--- src/rtl/pp_acc_pkg.sv ---
// Shared constants, state encoding and datatypes for the partial-product column accumulator.
package pp_acc_pkg;

    localparam int DIGIT_W      = 79;
    localparam int HI_W         = 2;
    localparam int GUARD_W      = 8;
    localparam int ACC_W        = DIGIT_W + HI_W + GUARD_W;
    localparam int NUM_COLS_DEF = 39;

    typedef enum logic [1:0] {
        IDLE,
        ACCUM,
        FLUSH,
        DONE
    } state_t;

    typedef logic [DIGIT_W-1:0] digit_t;
    typedef logic [ACC_W-1:0]   acc_t;
    typedef logic [HI_W-1:0]    hi_t;

    // The {hi, mid} slices form one partial product, zero-extended into the guard bits.
    function automatic acc_t beat_value(input hi_t hi, input digit_t mid);
        return acc_t'({hi, mid});
    endfunction

endpackage

--- src/rtl/pp_out_reg.sv ---
// Single-entry valid/ready holding register for the emitted result digit and its last flag.
module pp_out_reg
    import pp_acc_pkg::*;
(
    input  logic   clk,
    input  logic   rst_n,
    input  logic   load,
    input  digit_t load_digit,
    input  logic   load_last,
    input  logic   out_ready,
    output logic   out_valid,
    output digit_t out_digit,
    output logic   out_last,
    output logic   slot_free
);

    logic   valid_q, valid_d;
    digit_t digit_q, digit_d;
    logic   last_q, last_d;

    // A load may coincide with the handshake of the previous digit; the new one replaces it.
    always_comb begin
        valid_d = valid_q;
        digit_d = digit_q;
        last_d  = last_q;
        if (load) begin
            valid_d = 1'b1;
            digit_d = load_digit;
            last_d  = load_last;
        end else if (valid_q && out_ready) begin
            valid_d = 1'b0;
        end
    end

    always_ff @(posedge clk or negedge rst_n) begin
        if (!rst_n) begin
            valid_q <= 1'b0;
            digit_q <= '0;
            last_q  <= 1'b0;
        end else begin
            valid_q <= valid_d;
            digit_q <= digit_d;
            last_q  <= last_d;
        end
    end

    assign slot_free = !valid_q || out_ready;
    assign out_valid = valid_q;
    assign out_digit = digit_q;
    assign out_last  = last_q;

endmodule

--- src/rtl/pp_column_accumulator.sv ---
// Sums partial products per result column, ripples the carry into the next column and emits
// one digit per column plus a final carry digit. Optional PP_ACC_OVERFLOW_CHECK_EN adds a sticky overflow flag.
module pp_column_accumulator
    import pp_acc_pkg::*;
#(
    parameter int NUM_COLS = NUM_COLS_DEF
) (
    input  logic               clk,
    input  logic               rst_n,
    input  logic               en,
    input  logic               in_valid,
    output logic               in_ready,
    input  logic [HI_W-1:0]    res_hi,
    input  logic [DIGIT_W-1:0] res_mid,
    input  logic               col_last,
    output logic               out_valid,
    input  logic               out_ready,
    output logic [DIGIT_W-1:0] out_digit,
    output logic               out_last,
    output logic               busy,
    output logic               overflow
);

    localparam int COL_W = $clog2(NUM_COLS + 1);

    state_t           state_q, state_d;
    acc_t             acc_q, acc_d;
    acc_t             beat, sum;
    logic [COL_W-1:0] col_q, col_d;
    logic             slot_free;
    logic             beat_acc;
    logic             last_col;
    logic             load;
    logic             load_last;
    digit_t           load_digit;

    assign beat     = beat_value(res_hi, res_mid);
    assign beat_acc = in_valid && in_ready;
    assign last_col = (col_q == COL_W'(NUM_COLS - 1));

`ifdef PP_ACC_OVERFLOW_CHECK_EN
    logic [ACC_W:0] sum_ext;
    logic           ovf_q, ovf_d;

    assign sum_ext = {1'b0, acc_q} + {1'b0, beat};
    assign sum     = sum_ext[ACC_W-1:0];

    // Sticky across the whole product; only a new start or reset clears it.
    always_comb begin
        ovf_d = ovf_q;
        if (state_q == IDLE && en) begin
            ovf_d = 1'b0;
        end else if (beat_acc && sum_ext[ACC_W]) begin
            ovf_d = 1'b1;
        end
    end

    always_ff @(posedge clk or negedge rst_n) begin
        if (!rst_n) begin
            ovf_q <= 1'b0;
        end else begin
            ovf_q <= ovf_d;
        end
    end

    assign overflow = ovf_q;
`else
    assign sum      = acc_q + beat;
    assign overflow = 1'b0;
`endif

    always_ff @(posedge clk or negedge rst_n) begin
        if (!rst_n) begin
            state_q <= IDLE;
            acc_q   <= '0;
            col_q   <= '0;
        end else begin
            state_q <= state_d;
            acc_q   <= acc_d;
            col_q   <= col_d;
        end
    end

    always_comb begin
        state_d = state_q;
        case (state_q)
            IDLE:    if (en) state_d = ACCUM;
            ACCUM:   if (beat_acc && col_last && last_col) state_d = FLUSH;
            FLUSH:   if (slot_free) state_d = DONE;
            DONE:    if (out_valid && out_ready) state_d = IDLE;
            default: state_d = IDLE;
        endcase
    end

    // Closing a column hands the low digit to the output register and keeps only the carry.
    always_comb begin
        acc_d      = acc_q;
        col_d      = col_q;
        load       = 1'b0;
        load_last  = 1'b0;
        load_digit = '0;
        case (state_q)
            IDLE: begin
                if (en) begin
                    acc_d = '0;
                    col_d = '0;
                end
            end
            ACCUM: begin
                if (beat_acc) begin
                    if (col_last) begin
                        load       = 1'b1;
                        load_digit = sum[DIGIT_W-1:0];
                        acc_d      = sum >> DIGIT_W;
                        col_d      = col_q + COL_W'(1);
                    end else begin
                        acc_d = sum;
                    end
                end
            end
            FLUSH: begin
                if (slot_free) begin
                    load       = 1'b1;
                    load_last  = 1'b1;
                    load_digit = acc_q[DIGIT_W-1:0];
                end
            end
            DONE: begin
                if (out_valid && out_ready) begin
                    acc_d = '0;
                end
            end
            default: ;
        endcase
    end

    always_comb begin
        in_ready = (state_q == ACCUM) && slot_free;
        busy     = (state_q != IDLE);
    end

    pp_out_reg u_out_reg (
        .clk        (clk),
        .rst_n      (rst_n),
        .load       (load),
        .load_digit (load_digit),
        .load_last  (load_last),
        .out_ready  (out_ready),
        .out_valid  (out_valid),
        .out_digit  (out_digit),
        .out_last   (out_last),
        .slot_free  (slot_free)
    );

endmodule

--- config.mk ---
export PLATFORM = ihp-sg13g2
export DESIGN_NAME = pp_column_accumulator
export DESIGN_NICKNAME = d
export VERILOG_FILES = /design/src/rtl/pp_acc_pkg.sv /design/src/rtl/pp_out_reg.sv /design/src/rtl/pp_column_accumulator.sv
export SDC_FILE = /design/constraint.sdc
export NUM_CORES = 1
export LEC_CHECK = 0
export ABC_AREA = 1
export BUFFER_PORTS_ARGS = -buffer_cell sg13g2_buf_2
export CAP_MARGIN = 20
export CORE_MARGIN = 25
export CORE_UTILIZATION = 46
export DETAILED_ROUTE_END_ITERATION = 8
export PLACE_DENSITY = 0.77
export SKIP_LAST_GASP = 1
export SLEW_MARGIN = 20
export SYNTH_ARGS = -nofsm -noshare
export SYNTH_HDL_FRONTEND = slang
export SYNTH_SLANG_ARGS = --single-unit
--- constraint.sdc ---
create_clock -name clk -period 4 [get_ports clk]
set_input_delay 0.6 -clock clk [delete_from_list [all_inputs] [get_ports clk]]
set_output_delay 0.6 -clock clk [all_outputs]
set_load 0.01 [all_outputs]
==> qor_table.md, run 1 <==
| Step | Quantity | This run |
| --- | --- | --- |
| sta | Number of max-fanout violations in the final report | 1 |
| setup path | Arrival time of data at the critical path endpoint | 3480 ps |
| clock tree | Post-CTS resize count | 0 |
| setup path | Critical Path Source Type | flop |
| yosys | Cell variety after synth | 36 |
| drt | Length of the first detailed-routing pass in iterations | 5 |
| die | Number of well taps | 0 |
| yosys | Number of register bits inferred by synthesis | 178 |
| sta | Final Hold Slack | 315 ps |
| clock tree | Clock latency on the worst-skew pair | 380 ps |
| die | Top-Level Pins | 171 |
| global routing | Via count of the first global-routing pass | 12,200 |
| final layout | Antenna cell count | 0 |
| setup path | Top Family by Delay on Critical Path | simple AND/OR/NAND/NOR gates |
| yosys | Main area contributors after synthesis | sg13g2_dfrbpq_1, sg13g2_nand2_1, sg13g2_nor2_1, sg13g2_inv_1, sg13g2_a21oi_1 |
| sta | Worst setup slack after layout | 770 ps |
| global routing | Remaining global-route overflow | 0 |
| sta | Final number of setup-violating endpoints | 0 |
| setup path | Critical path endpoint category | flop |
| yosys | Most common flop cell mapped by yosys | sg13g2_dfrbpq_1 |
| yosys | Mean post-synth cell area | 12.1 um2 |
| placed design | Worst slack after detailed placement | 492 ps |
| drt | Antenna viol nets, final | 0 |
| drt | Routed via count | 12,400 |
| global routing | Wire length of the first global-routing pass | 79.4 mm |
| clock tree | Hold buffer count at cts | 0 |
| yosys | Post-Synthesis Cells | 1,867 |
| die | Chip Width | 271 um |
| yosys | Total standard cell area after synthesis | 22,500 um2 |
| sta | Period utilisation layout | 0.807 |
| placed design | Hpwl dp | 41.1 mm |
| drt | Via-per-instance ratio | 5.78 |
| die | Area of the core region | 48,400 um2 |
| global routing | Antenna violations before repair | 0 |
| clock tree | Clk pin slew, worst setup/hold paths | 30 ps |
| yosys | Top cell type by total area after synthesis | sg13g2_dfrbpq_1 |
| setup path | Required time worst endpoint | 4250 ps |
| clock tree | Number of buffers on the longest clock path | 3 |
| hold path | Classification of the worst-slack hold path | flop to flop |
| final layout | Sequential cell area | 8720 um2 |
| sta | Worst relative slew slack | 0.827 |
| sta | Transition time at the pin with the least slew margin | 433 ps |
| drt | Metal4 WL | 2.25 mm |
| yosys | Top cell type's share of synthesized area | 0.387 |
| clock tree | CTS Buf Count | 49 |
| clock tree | H-tree Lvls | 5 |
| final layout | Post-layout util | 0.534 |
| drt | Initial DRC Count | 561 |
| power | Pwr per Cell Area | 311 nW/um2 |
| sta | Setup repair after global routing missed its margin | no |
| drt | Number of design rule violations left after detail routing | 0 |
| sta | Number of pins exceeding their max-slew limit in the final report | 0 |
| global routing | Gr usage total | 0.0908 |
| sta | Post-Route Setup TNS | 0 ps |
| placed design | Number of I/O port buffers | 169 |
| setup path | Max incr delay on CP | 260 ps |
| setup path | CP bufs+invs | 0 |
| drt | Total Metal3 wirelength after detailed routing | 23.0 mm |
| setup path | Slowest stage cell on the critical path | sg13g2_dfrbpq_1 |
| drt | Routed Wire Length | 50.9 mm |
| clock tree | Root buffer cell | sg13g2_buf_8 |
| clock tree | Number of setup buffers added after CTS | 0 |
| final layout | Fraction of final layout cells sized beyond drive strength 1 | 0.141 |
| die | Count of standard-cell rows | 58 |
| global routing | Pin count of the biggest net entering global routing | 17 |
| yosys | Most repeated cell in the gate-level netlist after synthesis | sg13g2_nand2_1 |
| die | Die height | 271 um |
| placed design | Number of instances in the placed design | 2,076 |
| sta | Tmin final | 3230 ps |
| yosys | Number of warning messages in the yosys log | 1 |
| power | Worst ir drop on vdd | 0.00818 V |
| die | Effective utilization at floorplan | 0.465 |
| final layout | Layout Nets | 2,214 |
| placed design | Global placement routability congestion | 0.524 |
| setup path | Worst Path Class, Setup | flop to flop |
| final layout | Final-layout fill cell count | 2,832 |
| run status | Result of the run | complete, but fails checks |
| setup path | Maximum fanout along the worst path | 7 |
| job | Maximum capacitance violations | 0 |
| yosys | Cell types with the highest counts after synthesis | sg13g2_nand2_1, sg13g2_inv_1, sg13g2_nor2_1 |
| setup path | Cell occurring most often along the worst timing path | sg13g2_nand2_2 |
| final layout | Area Overhead vs Synth | 14.8% |
| die | Die area | 73,600 um2 |
| final layout | Final cell count without fillers | 2,139 |
| clock tree | Sink Count | 178 |
| sta | Worst clock skew | 8.47 ps |
| power | Static leakage | 1.54 uW |
| sta | Peak Freq | 310 MHz |
| clock tree | TritonCTS clock tree | done |
| sta | Number of endpoints with negative hold slack in the final report | 0 |
| drt | Wire length on Metal2 | 25.7 mm |
| run status | Violated checks | max-fanout violations |
| final layout | Total area of multi-input combinational cells | 11,900 um2 |
| yosys | Syn nets | 1,954 |
| yosys | Sequential element share of the synthesized area | 0.387 |
| drt | Routed wirelength normalized by instance count | 23.8 um |
registers in the layout, summed over array words and instances (netlist names):
register and flops:
u_out_reg.out_valid 1, col_q 6, state_q 2, u_out_reg.out_digit 79, acc_q 89, u_out_reg.out_last 1
metal layers:
layer,vias to the layer above,GRT usage,share of wire
Metal1,6504,-,-
Metal2,5496,0.219,0.50
Metal3,352,0.149,0.45
Metal4,4,0.00235,0.044
Metal5,-,0,0.00045
path summary, 6_finish.rpt:
path	start	to	slack, ps	depth (start not counted)
max reg2reg	acc_q[1]$_DFFE_PN0P_	acc_q[8]$_DFFE_PN0P_	770	37
min in group asynchronous	rst_n	u_out_reg.out_digit[20]$_DFFE_PN0P_	510	1
min reg2reg	u_out_reg.out_digit[29]$_DFFE_PN0P_	u_out_reg.out_digit[29]$_DFFE_PN0P_	320	2
max in group asynchronous	rst_n	acc_q[70]$_DFFE_PN0P_	2440	5
max	acc_q[1]$_DFFE_PN0P_	acc_q[8]$_DFFE_PN0P_	770	37
min	u_out_reg.out_digit[29]$_DFFE_PN0P_	u_out_reg.out_digit[29]$_DFFE_PN0P_	320	2
cells in the final DEF, fill, tap and decap left out:
| cell type | count |
|---|---|
| sg13g2_buf_8 | 33 |
| sg13g2_nor3_1 | 13 |
| sg13g2_a21oi_2 | 1 |
| sg13g2_nor3_2 | 1 |
| sg13g2_a221oi_1 | 3 |
| sg13g2_tielo | 1 |
| sg13g2_buf_2 | 171 |
| sg13g2_xnor2_1 | 68 |
| sg13g2_nor2_2 | 2 |
| sg13g2_nand2b_2 | 7 |
| sg13g2_nor4_1 | 4 |
| sg13g2_nor2b_1 | 69 |
| sg13g2_inv_2 | 8 |
| sg13g2_nand2b_1 | 13 |
| sg13g2_nand3_1 | 110 |
| sg13g2_a22oi_1 | 16 |
| sg13g2_dfrbpq_1 | 178 |
| sg13g2_xor2_1 | 10 |
| sg13g2_or2_2 | 1 |
| sg13g2_nand4_1 | 2 |
| sg13g2_and3_1 | 1 |
| sg13g2_a21oi_1 | 147 |
| sg13g2_buf_16 | 16 |
| sg13g2_nand2_1 | 495 |
| sg13g2_nand3b_1 | 1 |
| sg13g2_a21o_1 | 9 |
| sg13g2_nor2b_2 | 1 |
| sg13g2_buf_1 | 92 |
| sg13g2_and2_1 | 18 |
| sg13g2_o21ai_1 | 110 |
| sg13g2_inv_1 | 262 |
| sg13g2_nand2_2 | 61 |
| sg13g2_nor2_1 | 215 |
cell families after synthesis:
kind of cell / count (synthesis) / synth area share
flip-flops: 178 / 0.387
other: 1 / 0.000322
AND/OR/NAND/NOR: 1014 / 0.359
buffers and inverters: 310 / 0.0837
AO/OA/AOI/OAI: 286 / 0.119
XOR/XNOR: 78 / 0.0503
stage by stage:
stage	power [uW]	area [um2]
finish	8040	25800
global route	8550	25800
CTS	8080	25800
detailed placement	6240	24300
global placement	6190	24300
floorplan	5310	22500
worst register-to-register path, delay by kind of cell (launching register included):
family	cells	stage delay, ps
and+or+nand+nor	35	2500
xor gates and xnor gates	2	360
DFF	1	260
where the power goes:
part | internal (uW) | switching [uW] | total (uW)
clock network | 1200 | 619 | 1820
logic | 971 | 1710 | 2680
registers | 3280 | 270 | 3550
cell type report:
cell class              instances  area share
inverters                     256      0.0545
repair buffers                263      0.0859
multi-input cells            1378       0.461
flip-flops and latches        178       0.337
clock inverters                14     0.00295
tie cells                       1    0.000281
clock buffers                  49      0.0582
Power figures use the tool's default switching activity.
==> run 2: changes to the inputs <==
--- a/config.mk
+++ b/config.mk
@@ -11,7 +11,7 @@
 export CORE_MARGIN = 25
 export CORE_UTILIZATION = 46
 export DETAILED_ROUTE_END_ITERATION = 8
-export PLACE_DENSITY = 0.77
+export PLACE_DENSITY = 0.8
 export SKIP_LAST_GASP = 1
 export SLEW_MARGIN = 20
 export SYNTH_ARGS = -nofsm -noshare
==> constraint.sdc (replaced) <==
create_clock -name clk -period 2.89 [get_ports clk]
set_input_delay 0.4335 -clock clk [delete_from_list [all_inputs] [get_ports clk]]
set_output_delay 0.4335 -clock clk [all_outputs]
set_load 0.01 [all_outputs]
==> qor_table.md, run 2 (synthesized netlist as in run 1, its figures left out) <==
| Step | Quantity | This run | Delta |
| --- | --- | --- | --- |
| run status | Result of the run | complete, but fails checks |  |
| run status | Violated checks | max-fanout violations |  |
| setup path | Maximum fanout along the worst path | 4 | -3 |
| drt | Antenna viol nets, final | 0 | unchanged |
| global routing | Antenna violations before repair | 0 | unchanged |
| global routing | Wire length of the first global-routing pass | 80.2 mm | +0.99% |
| final layout | Post-layout util | 0.549 | +0.0156 |
| global routing | Gr usage total | 0.0915 | +0.000742 |
| sta | Period utilisation layout | 0.988 | +0.181 |
| drt | Routed Wire Length | 52.0 mm | +2.0% |
| sta | Worst setup slack after layout | 34.4 ps | -736 ps |
| die | Count of standard-cell rows | 58 | unchanged |
| global routing | Metal3 track demand over resource in global routing | 0.150 | +0.00107 |
| global routing | Pin count of the biggest net entering global routing | 17 | unchanged |
| placed design | Worst slack after detailed placement | -193 ps | -685 ps |
| setup path | Max incr delay on CP | 220 ps | -40 ps |
| clock tree | TritonCTS clock tree | done |  |
| clock tree | Number of buffers on the longest clock path | 3 | unchanged |
| final layout | Fraction of final layout cells sized beyond drive strength 1 | 0.159 | +0.0174 |
| setup path | Endpoint of the worst register-to-register path | acc_q[71]$_DFFE_PN0P_ |  |
| final layout | Area Overhead vs Synth | 18.1% |  |
| die | Die height | 271 um | unchanged |
| power | Static leakage | 1.49 uW | -2.9% |
| placed design | Hpwl dp | 42.0 mm | +2.1% |
| setup path | R2r worst-path depth | 37 | unchanged |
| die | Die area | 73,600 um2 | unchanged |
| drt | Number of design rule violations left after detail routing | 0 | unchanged |
| die | Area of the core region | 48,400 um2 | unchanged |
| global routing | Via count of the first global-routing pass | 12,600 | +3.0% |
| die | Effective utilization at floorplan | 0.465 | unchanged |
| setup path | Source of the worst register-to-register timing path | acc_q[1]$_DFFE_PN0P_ |  |
| setup path | Worst Path Class, Setup | flop to flop |  |
| placed design | Global placement routability congestion | 0.551 | +5.2% |
| clock tree | Hold buffer count at cts | 0 | unchanged |
| setup path | Reg2reg setup slack | 30 ps | -740 ps |
| sta | Worst clock skew | 9.43 ps | +0.957 ps |
| clock tree | Root buffer cell | sg13g2_buf_8 |  |
| drt | Routed via count | 12,800 | +3.2% |
| setup path | Slowest stage cell on the critical path | sg13g2_dfrbpq_2 |  |
| die | Chip Width | 271 um | unchanged |
| hold path | Hold Crit Endpoint | col_q[4]$_DFFE_PN0P_ |  |
| setup path | Required time worst endpoint | 3130 ps | -1120 ps |
| drt | Via-per-instance ratio | 5.75 | -0.49% |
| drt | Routed wirelength normalized by instance count | 23.4 um | -1.7% |
| sta | Post-Route Setup TNS | 0 ps | unchanged |
| final layout | Most used cells in the layout excluding fill and tap cells | sg13g2_nand2_1, sg13g2_inv_1, sg13g2_nor2_1, sg13g2_dfrbpq_1, sg13g2_buf_2 |  |
| global routing | Most heavily used metal layer in global routing | Metal2 |  |
| hold path | Cell depth of the worst min-delay path | 2 | unchanged |
| global routing | Metal4 usage in global routing | 0.000942 | -0.00141 |
| sta | Setup repair after global routing missed its margin | yes |  |
| clock tree | Sink Count | 178 | unchanged |
| final layout | Top register by number of flip-flops | acc_q |  |
| setup path | Critical path endpoint category | flop |  |
| die | Top-Level Pins | 171 | unchanged |
| clock tree | Clock latency on the worst-skew pair | 380 ps | about the same |
| setup path | Cell occurring most often along the worst timing path | sg13g2_nand2_2 |  |
| power | Pwr per Cell Area | 426 nW/um2 | +37% |
| sta | Transition time at the pin with the least slew margin | 439 ps | +6.18 ps |
| setup path | Critical Path Source Type | flop |  |
| sta | Number of endpoints with negative hold slack in the final report | 0 | unchanged |
| drt | Length of the first detailed-routing pass in iterations | 5 | unchanged |
| job | Maximum capacitance violations | 0 | unchanged |
| die | Number of well taps | 0 | unchanged |
| final layout | Most common cell after layout, fill and taps aside | sg13g2_nand2_1 |  |
| sta | Peak Freq | 350 MHz | +13% |
| drt | Initial DRC Count | 775 | +38% |
| sta | Number of max-fanout violations in the final report | 1 | unchanged |
| sta | Tmin final | 2860 ps | -374 ps |
| sta | Final number of setup-violating endpoints | 0 | unchanged |
| clock tree | Clk pin slew, worst setup/hold paths | 30 ps | about the same |
| hold path | Classification of the worst-slack hold path | flop to flop |  |
| sta | Number of pins exceeding their max-slew limit in the final report | 0 | unchanged |
| clock tree | CTS Buf Count | 49 | unchanged |
| setup path | Arrival time of data at the critical path endpoint | 3100 ps | -380 ps |
| final layout | Number of flip-flops under the largest register name | 89 | unchanged |
| clock tree | H-tree Lvls | 5 | unchanged |
| global routing | Metal2 Usage GRT | 0.223 | +0.00341 |
| final layout | Final-layout fill cell count | 2,831 | -0.035% |
| power | Sum of internal, switching and leakage power | 11,300 uW | +41% |
| final layout | Antenna cell count | 0 | unchanged |
| global routing | Remaining global-route overflow | 0 | unchanged |
| final layout | Layout Nets | 2,294 | +3.6% |
| power | Worst ir drop on vdd | 0.0129 V | +58% |
| placed design | Number of I/O port buffers | 169 | unchanged |
| hold path | Worst hold start | col_q[4]$_DFFE_PN0P_ |  |
| sta | Worst relative slew slack | 0.825 | -0.00246 |
[run 2: cell count changes in the layout (fill, tap and decap cells not counted), sizes merged]
cell / previous run / this run
buf: 312 / 392
[run 2: worst max-delay path by stage]
stage	startpoint	to	slack (ps)	cells past startpoint
floorplan	res_mid[1]	acc_q[87]$_DFFE_PN0P_	110	38
global placement	res_mid[1]	acc_q[71]$_DFFE_PN0P_	-120	37
detailed placement	res_mid[0]	acc_q[68]$_DFFE_PN0P_	-190	38
CTS	acc_q[1]$_DFFE_PN0P_	acc_q[71]$_DFFE_PN0P_	0.4	36
global route	acc_q[1]$_DFFE_PN0P_	acc_q[71]$_DFFE_PN0P_	-280	37
finish	acc_q[1]$_DFFE_PN0P_	acc_q[71]$_DFFE_PN0P_	30	37
[run 2: per-stage QoR]
step	hold slack [ps]	area (um2)	instances
3_5_place_dp	280	24700	2140
4_1_cts	284	26300	2203
2_1_floorplan	262	22500	1867
5_1_grt	292	26600	2219
6_report	287	26600	2219
3_3_place_gp	273	24700	2140
[run 2: cell type report]
type	count	area [um2]	share of cell area
clock buffers	49	1500	0.0566
clock inverters	14	76.2	0.00287
inverters	256	1410	0.0529
multi-input cells	1378	12100	0.454
flip-flops and latches	178	8720	0.328
tie cells	1	7.26	0.000273
repair buffers	343	2810	0.105
[run 2: layer usage]
metal	share of wire	wire, um	up-vias
Metal1	-	-	6667
Metal2	0.51	26400	5677
Metal3	0.44	23000	411
Metal4	0.050	2590	0
Metal5	0	0	-
[run 2: repair_timing]
action | CTS | global route
endpoints found under the setup margin | 0 | 67
gates resized for setup | 0 | 49
hold endpoints to repair | 0 | 0
setup buffers | 0 | 17
[run 2: worst max-delay path, delay by kind of cell (launching register included)]
family,cells,cell delay (ps)
XOR/XNOR,2,300
flip-flops,1,220
buffers and inverters,1,80
AO/OA/AOI/OAI,3,320
AND/OR/NAND/NOR,31,1830
[run 2: power breakdown]
part	internal, uW	total, uW	switching, uW
Clock	1660	2510	849
Sequential	4540	4920	384
Combinational	1430	3890	2450
==> run 3: changes to the inputs <==
--- a/config.mk
+++ b/config.mk
@@ -8,10 +8,11 @@
 export ABC_AREA = 1
 export BUFFER_PORTS_ARGS = -buffer_cell sg13g2_buf_2
 export CAP_MARGIN = 20
-export CORE_MARGIN = 25
-export CORE_UTILIZATION = 46
+export CELL_PAD_IN_SITES_DETAIL_PLACEMENT = 2
+export CELL_PAD_IN_SITES_GLOBAL_PLACEMENT = 2
+export CORE_UTILIZATION = 32
 export DETAILED_ROUTE_END_ITERATION = 8
-export PLACE_DENSITY = 0.8
+export PLACE_DENSITY = 0.89
 export SKIP_LAST_GASP = 1
 export SLEW_MARGIN = 20
 export SYNTH_ARGS = -nofsm -noshare
==> qor_table.md, run 3 (synthesized netlist as in run 1, its figures left out) <==
| Step | Quantity | This run | Delta |
| --- | --- | --- | --- |
| run status | Result of the run | complete, but fails checks |  |
| run status | Violated checks | max-fanout violations, negative setup slack |  |
| global routing | Antenna violations before repair | 0 | unchanged |
| die | Top-Level Pins | 171 | unchanged |
| final layout | Area Overhead vs Synth | 23.7% |  |
| drt | Routed Wire Length | 79.7 mm | +53% |
| clock tree | CTS Buf Count | 49 | unchanged |
| drt | Routed wirelength normalized by instance count | 33.7 um | +44% |
| global routing | Pin count of the biggest net entering global routing | 17 | unchanged |
| setup path | CP bufs+invs | 2 | +1 |
| setup path | Arrival time of data at the critical path endpoint | 3570 ps | +470 ps |
| hold path | Worst hold start | col_q[4]$_DFFE_PN0P_ |  |
| job | Maximum capacitance violations | 0 | unchanged |
| final layout | Layout Nets | 2,440 | +6.4% |
| setup path | Critical path endpoint category | flop |  |
| setup path | Worst Path Class, Setup | flop to flop |  |
| final layout | Number of flip-flops under the largest register name | 89 | unchanged |
| setup path | Timing startpoint of the critical path | acc_q[1]$_DFFE_PN0P_ |  |
| sta | Transition time at the pin with the least slew margin | 396 ps | -42.8 ps |
| global routing | Wire length of the first global-routing pass | 120 mm | +50% |
| final layout | Most used cells in the layout excluding fill and tap cells | sg13g2_nand2_1, sg13g2_buf_1, sg13g2_inv_1, sg13g2_nor2_1, sg13g2_buf_2 |  |
| final layout | Final-layout fill cell count | 4,981 | +76% |
| clock tree | Clk pin slew, worst setup/hold paths | 40 ps | about the same |
| clock tree | Sink Count | 178 | unchanged |
| sta | Number of endpoints with negative hold slack in the final report | 0 | unchanged |
| final layout | Fraction of final layout cells sized beyond drive strength 1 | 0.176 | +0.0173 |
| power | Pwr per Cell Area | 446 nW/um2 | +4.7% |
| die | Number of well taps | 0 | unchanged |
| setup path | Maximum fanout along the worst path | 5 | +1 |
| clock tree | TritonCTS clock tree | done |  |
| power | Static leakage | 2.65 uW | +77% |
| final layout | Most common cell after layout, fill and taps aside | sg13g2_nand2_1 |  |
| sta | Final Hold Slack | 313 ps | +25.4 ps |
| setup path | Top Family by Delay on Critical Path | simple AND/OR/NAND/NOR gates |  |
| die | Chip Width | 300 um | +11% |
| setup path | Slowest stage cell on the critical path | sg13g2_xor2_1 |  |
| sta | Worst setup slack after layout | -430 ps | -465 ps |
| setup path | Source of the worst register-to-register timing path | acc_q[1]$_DFFE_PN0P_ |  |
| drt | Antenna viol nets, final | 0 | unchanged |
| placed design | Hpwl dp | 52.6 mm | +25% |
| setup path | Critical Path Source Type | flop |  |
| final layout | Top register by number of flip-flops | acc_q |  |
| sta | Setup repair after global routing missed its margin | yes |  |
| sta | Worst relative slew slack | 0.842 | +0.0171 |
| clock tree | Root buffer cell | sg13g2_buf_8 |  |
| final layout | Antenna cell count | 0 | unchanged |
| drt | Via-per-instance ratio | 6.04 | +5.0% |
| placed design | Number of I/O port buffers | 169 | unchanged |
| final layout | Total area of multi-input combinational cells | 12,200 um2 | +0.86% |
| setup path | Max incr delay on CP | 210 ps | about the same |
| sta | Tmin final | 3320 ps | +465 ps |
| hold path | Classification of the worst-slack hold path | flop to flop |  |
| global routing | Gr usage total | 0.116 | +0.0249 |
| drt | Routed via count | 14,300 | +12% |
| die | Count of standard-cell rows | 69 | +19% |
| setup path | Cell occurring most often along the worst timing path | sg13g2_nand2_2 |  |
| global routing | Via count of the first global-routing pass | 15,500 | +23% |
| drt | Number of design rule violations left after detail routing | 0 | unchanged |
| sta | Worst clock skew | 17.3 ps | +7.92 ps |
| setup path | Required time worst endpoint | 3140 ps | about the same |
| die | Effective utilization at floorplan | 0.326 | -0.139 |
| final layout | Post-layout util | 0.403 | -0.146 |
| clock tree | Number of buffers on the longest clock path | 3 | unchanged |
| clock tree | H-tree Lvls | 5 | unchanged |
| die | Die height | 300 um | +11% |
| die | Die area | 90,200 um2 | +23% |
| drt | Length of the first detailed-routing pass in iterations | 5 | unchanged |
| die | Area of the core region | 69,100 um2 | +43% |
| sta | Period utilisation layout | 1.15 | +0.161 |
| clock tree | Clock latency on the worst-skew pair | 410 ps | +30 ps |
| placed design | Global placement routability congestion | 0.488 | -11% |
| drt | Initial DRC Count | 777 | +0.26% |
| power | Worst ir drop on vdd | 0.0130 V | +0.17% |
| sta | Final number of setup-violating endpoints | 72 | +72 |
| sta | Number of max-fanout violations in the final report | 1 | unchanged |
| sta | Number of pins exceeding their max-slew limit in the final report | 0 | unchanged |
| global routing | Remaining global-route overflow | 0 | unchanged |
| sta | Peak Freq | 301 MHz | -14% |
| final layout | Sequential cell area | 8730 um2 | about the same |
## run 3: cell count changes in the layout (fill, tap and decap cells not counted), sizes merged
cell | before | now
buf | 392 | 538
## run 3: per-stage QoR
step / setup TNS (ps) / worst slack (ps) / instances / total power [uW] / cell area [um2]
3_3_place_gp: -10510 / -246 / 2148 / 8780 / 24800
3_5_place_dp: -18170 / -397 / 2148 / 9020 / 24800
6_report: -15800 / -430 / 2365 / 12400 / 27900
4_1_cts: -349 / -59.5 / 2413 / 12100 / 27900
2_1_floorplan: 0 / 106 / 1867 / 7340 / 22500
5_1_grt: -36080 / -680 / 2365 / 13200 / 27900
## run 3: what timing repair did
action | 4_1_cts | 5_1_grt
hold buffers | 0 | 0
gates resized for setup | 13 | 94
setup buffers | 204 | 72
setup endpoints to repair | 48 | 117
endpoints found under the hold margin | 0 | 0
pin swaps | 14 | 49
## run 3: report_power, final
part	switching [uW]	internal, uW	total, uW
clock network	934	1660	2600
logic	3130	1710	4840
registers	440	4540	4980
total	4500	7910	12400
## run 3: cell type report
type,instances,share of cell area
clock buffers,49,0.0540
clock inverters,14,0.00274
inverters,256,0.0506
multi-input cells,1378,0.437
flip-flops and latches,178,0.313
tie cells,1,0.000261
repair buffers,489,0.142
## run 3: per-layer routing
layer | up-vias | part of all wire | wire, um | track usage
Metal1 | 6963 | - | - | -
Metal2 | 6936 | 0.57 | 45200 | 0.310
Metal5 | - | 0.000088 | 7 | 0
Metal3 | 377 | 0.38 | 30600 | 0.159
Metal4 | 2 | 0.049 | 3940 | 0.0121
## run 3: path summary, 6_finish.rpt
kind | to | slack (ps) | cells after the start
worst max-delay path | acc_q[5]$_DFFE_PN0P_ | -430 | 38
worst min-delay path | col_q[4]$_DFFE_PN0P_ | 310 | 2
worst max register to register | acc_q[5]$_DFFE_PN0P_ | -430 | 38
worst min register to register | col_q[4]$_DFFE_PN0P_ | 310 | 2
max in group asynchronous | u_out_reg.out_digit[15]$_DFFE_PN0P_ | 1650 | 5
min in group asynchronous | acc_q[53]$_DFFE_PN0P_ | 370 | 1
## run 3: worst min-delay path: cells and delay by family (launching register included)
kind               cells  cell delay [ps]
AOI/OAI and AO/OA      1               60
DFF                    1              180
and+or+nand+nor        1               40
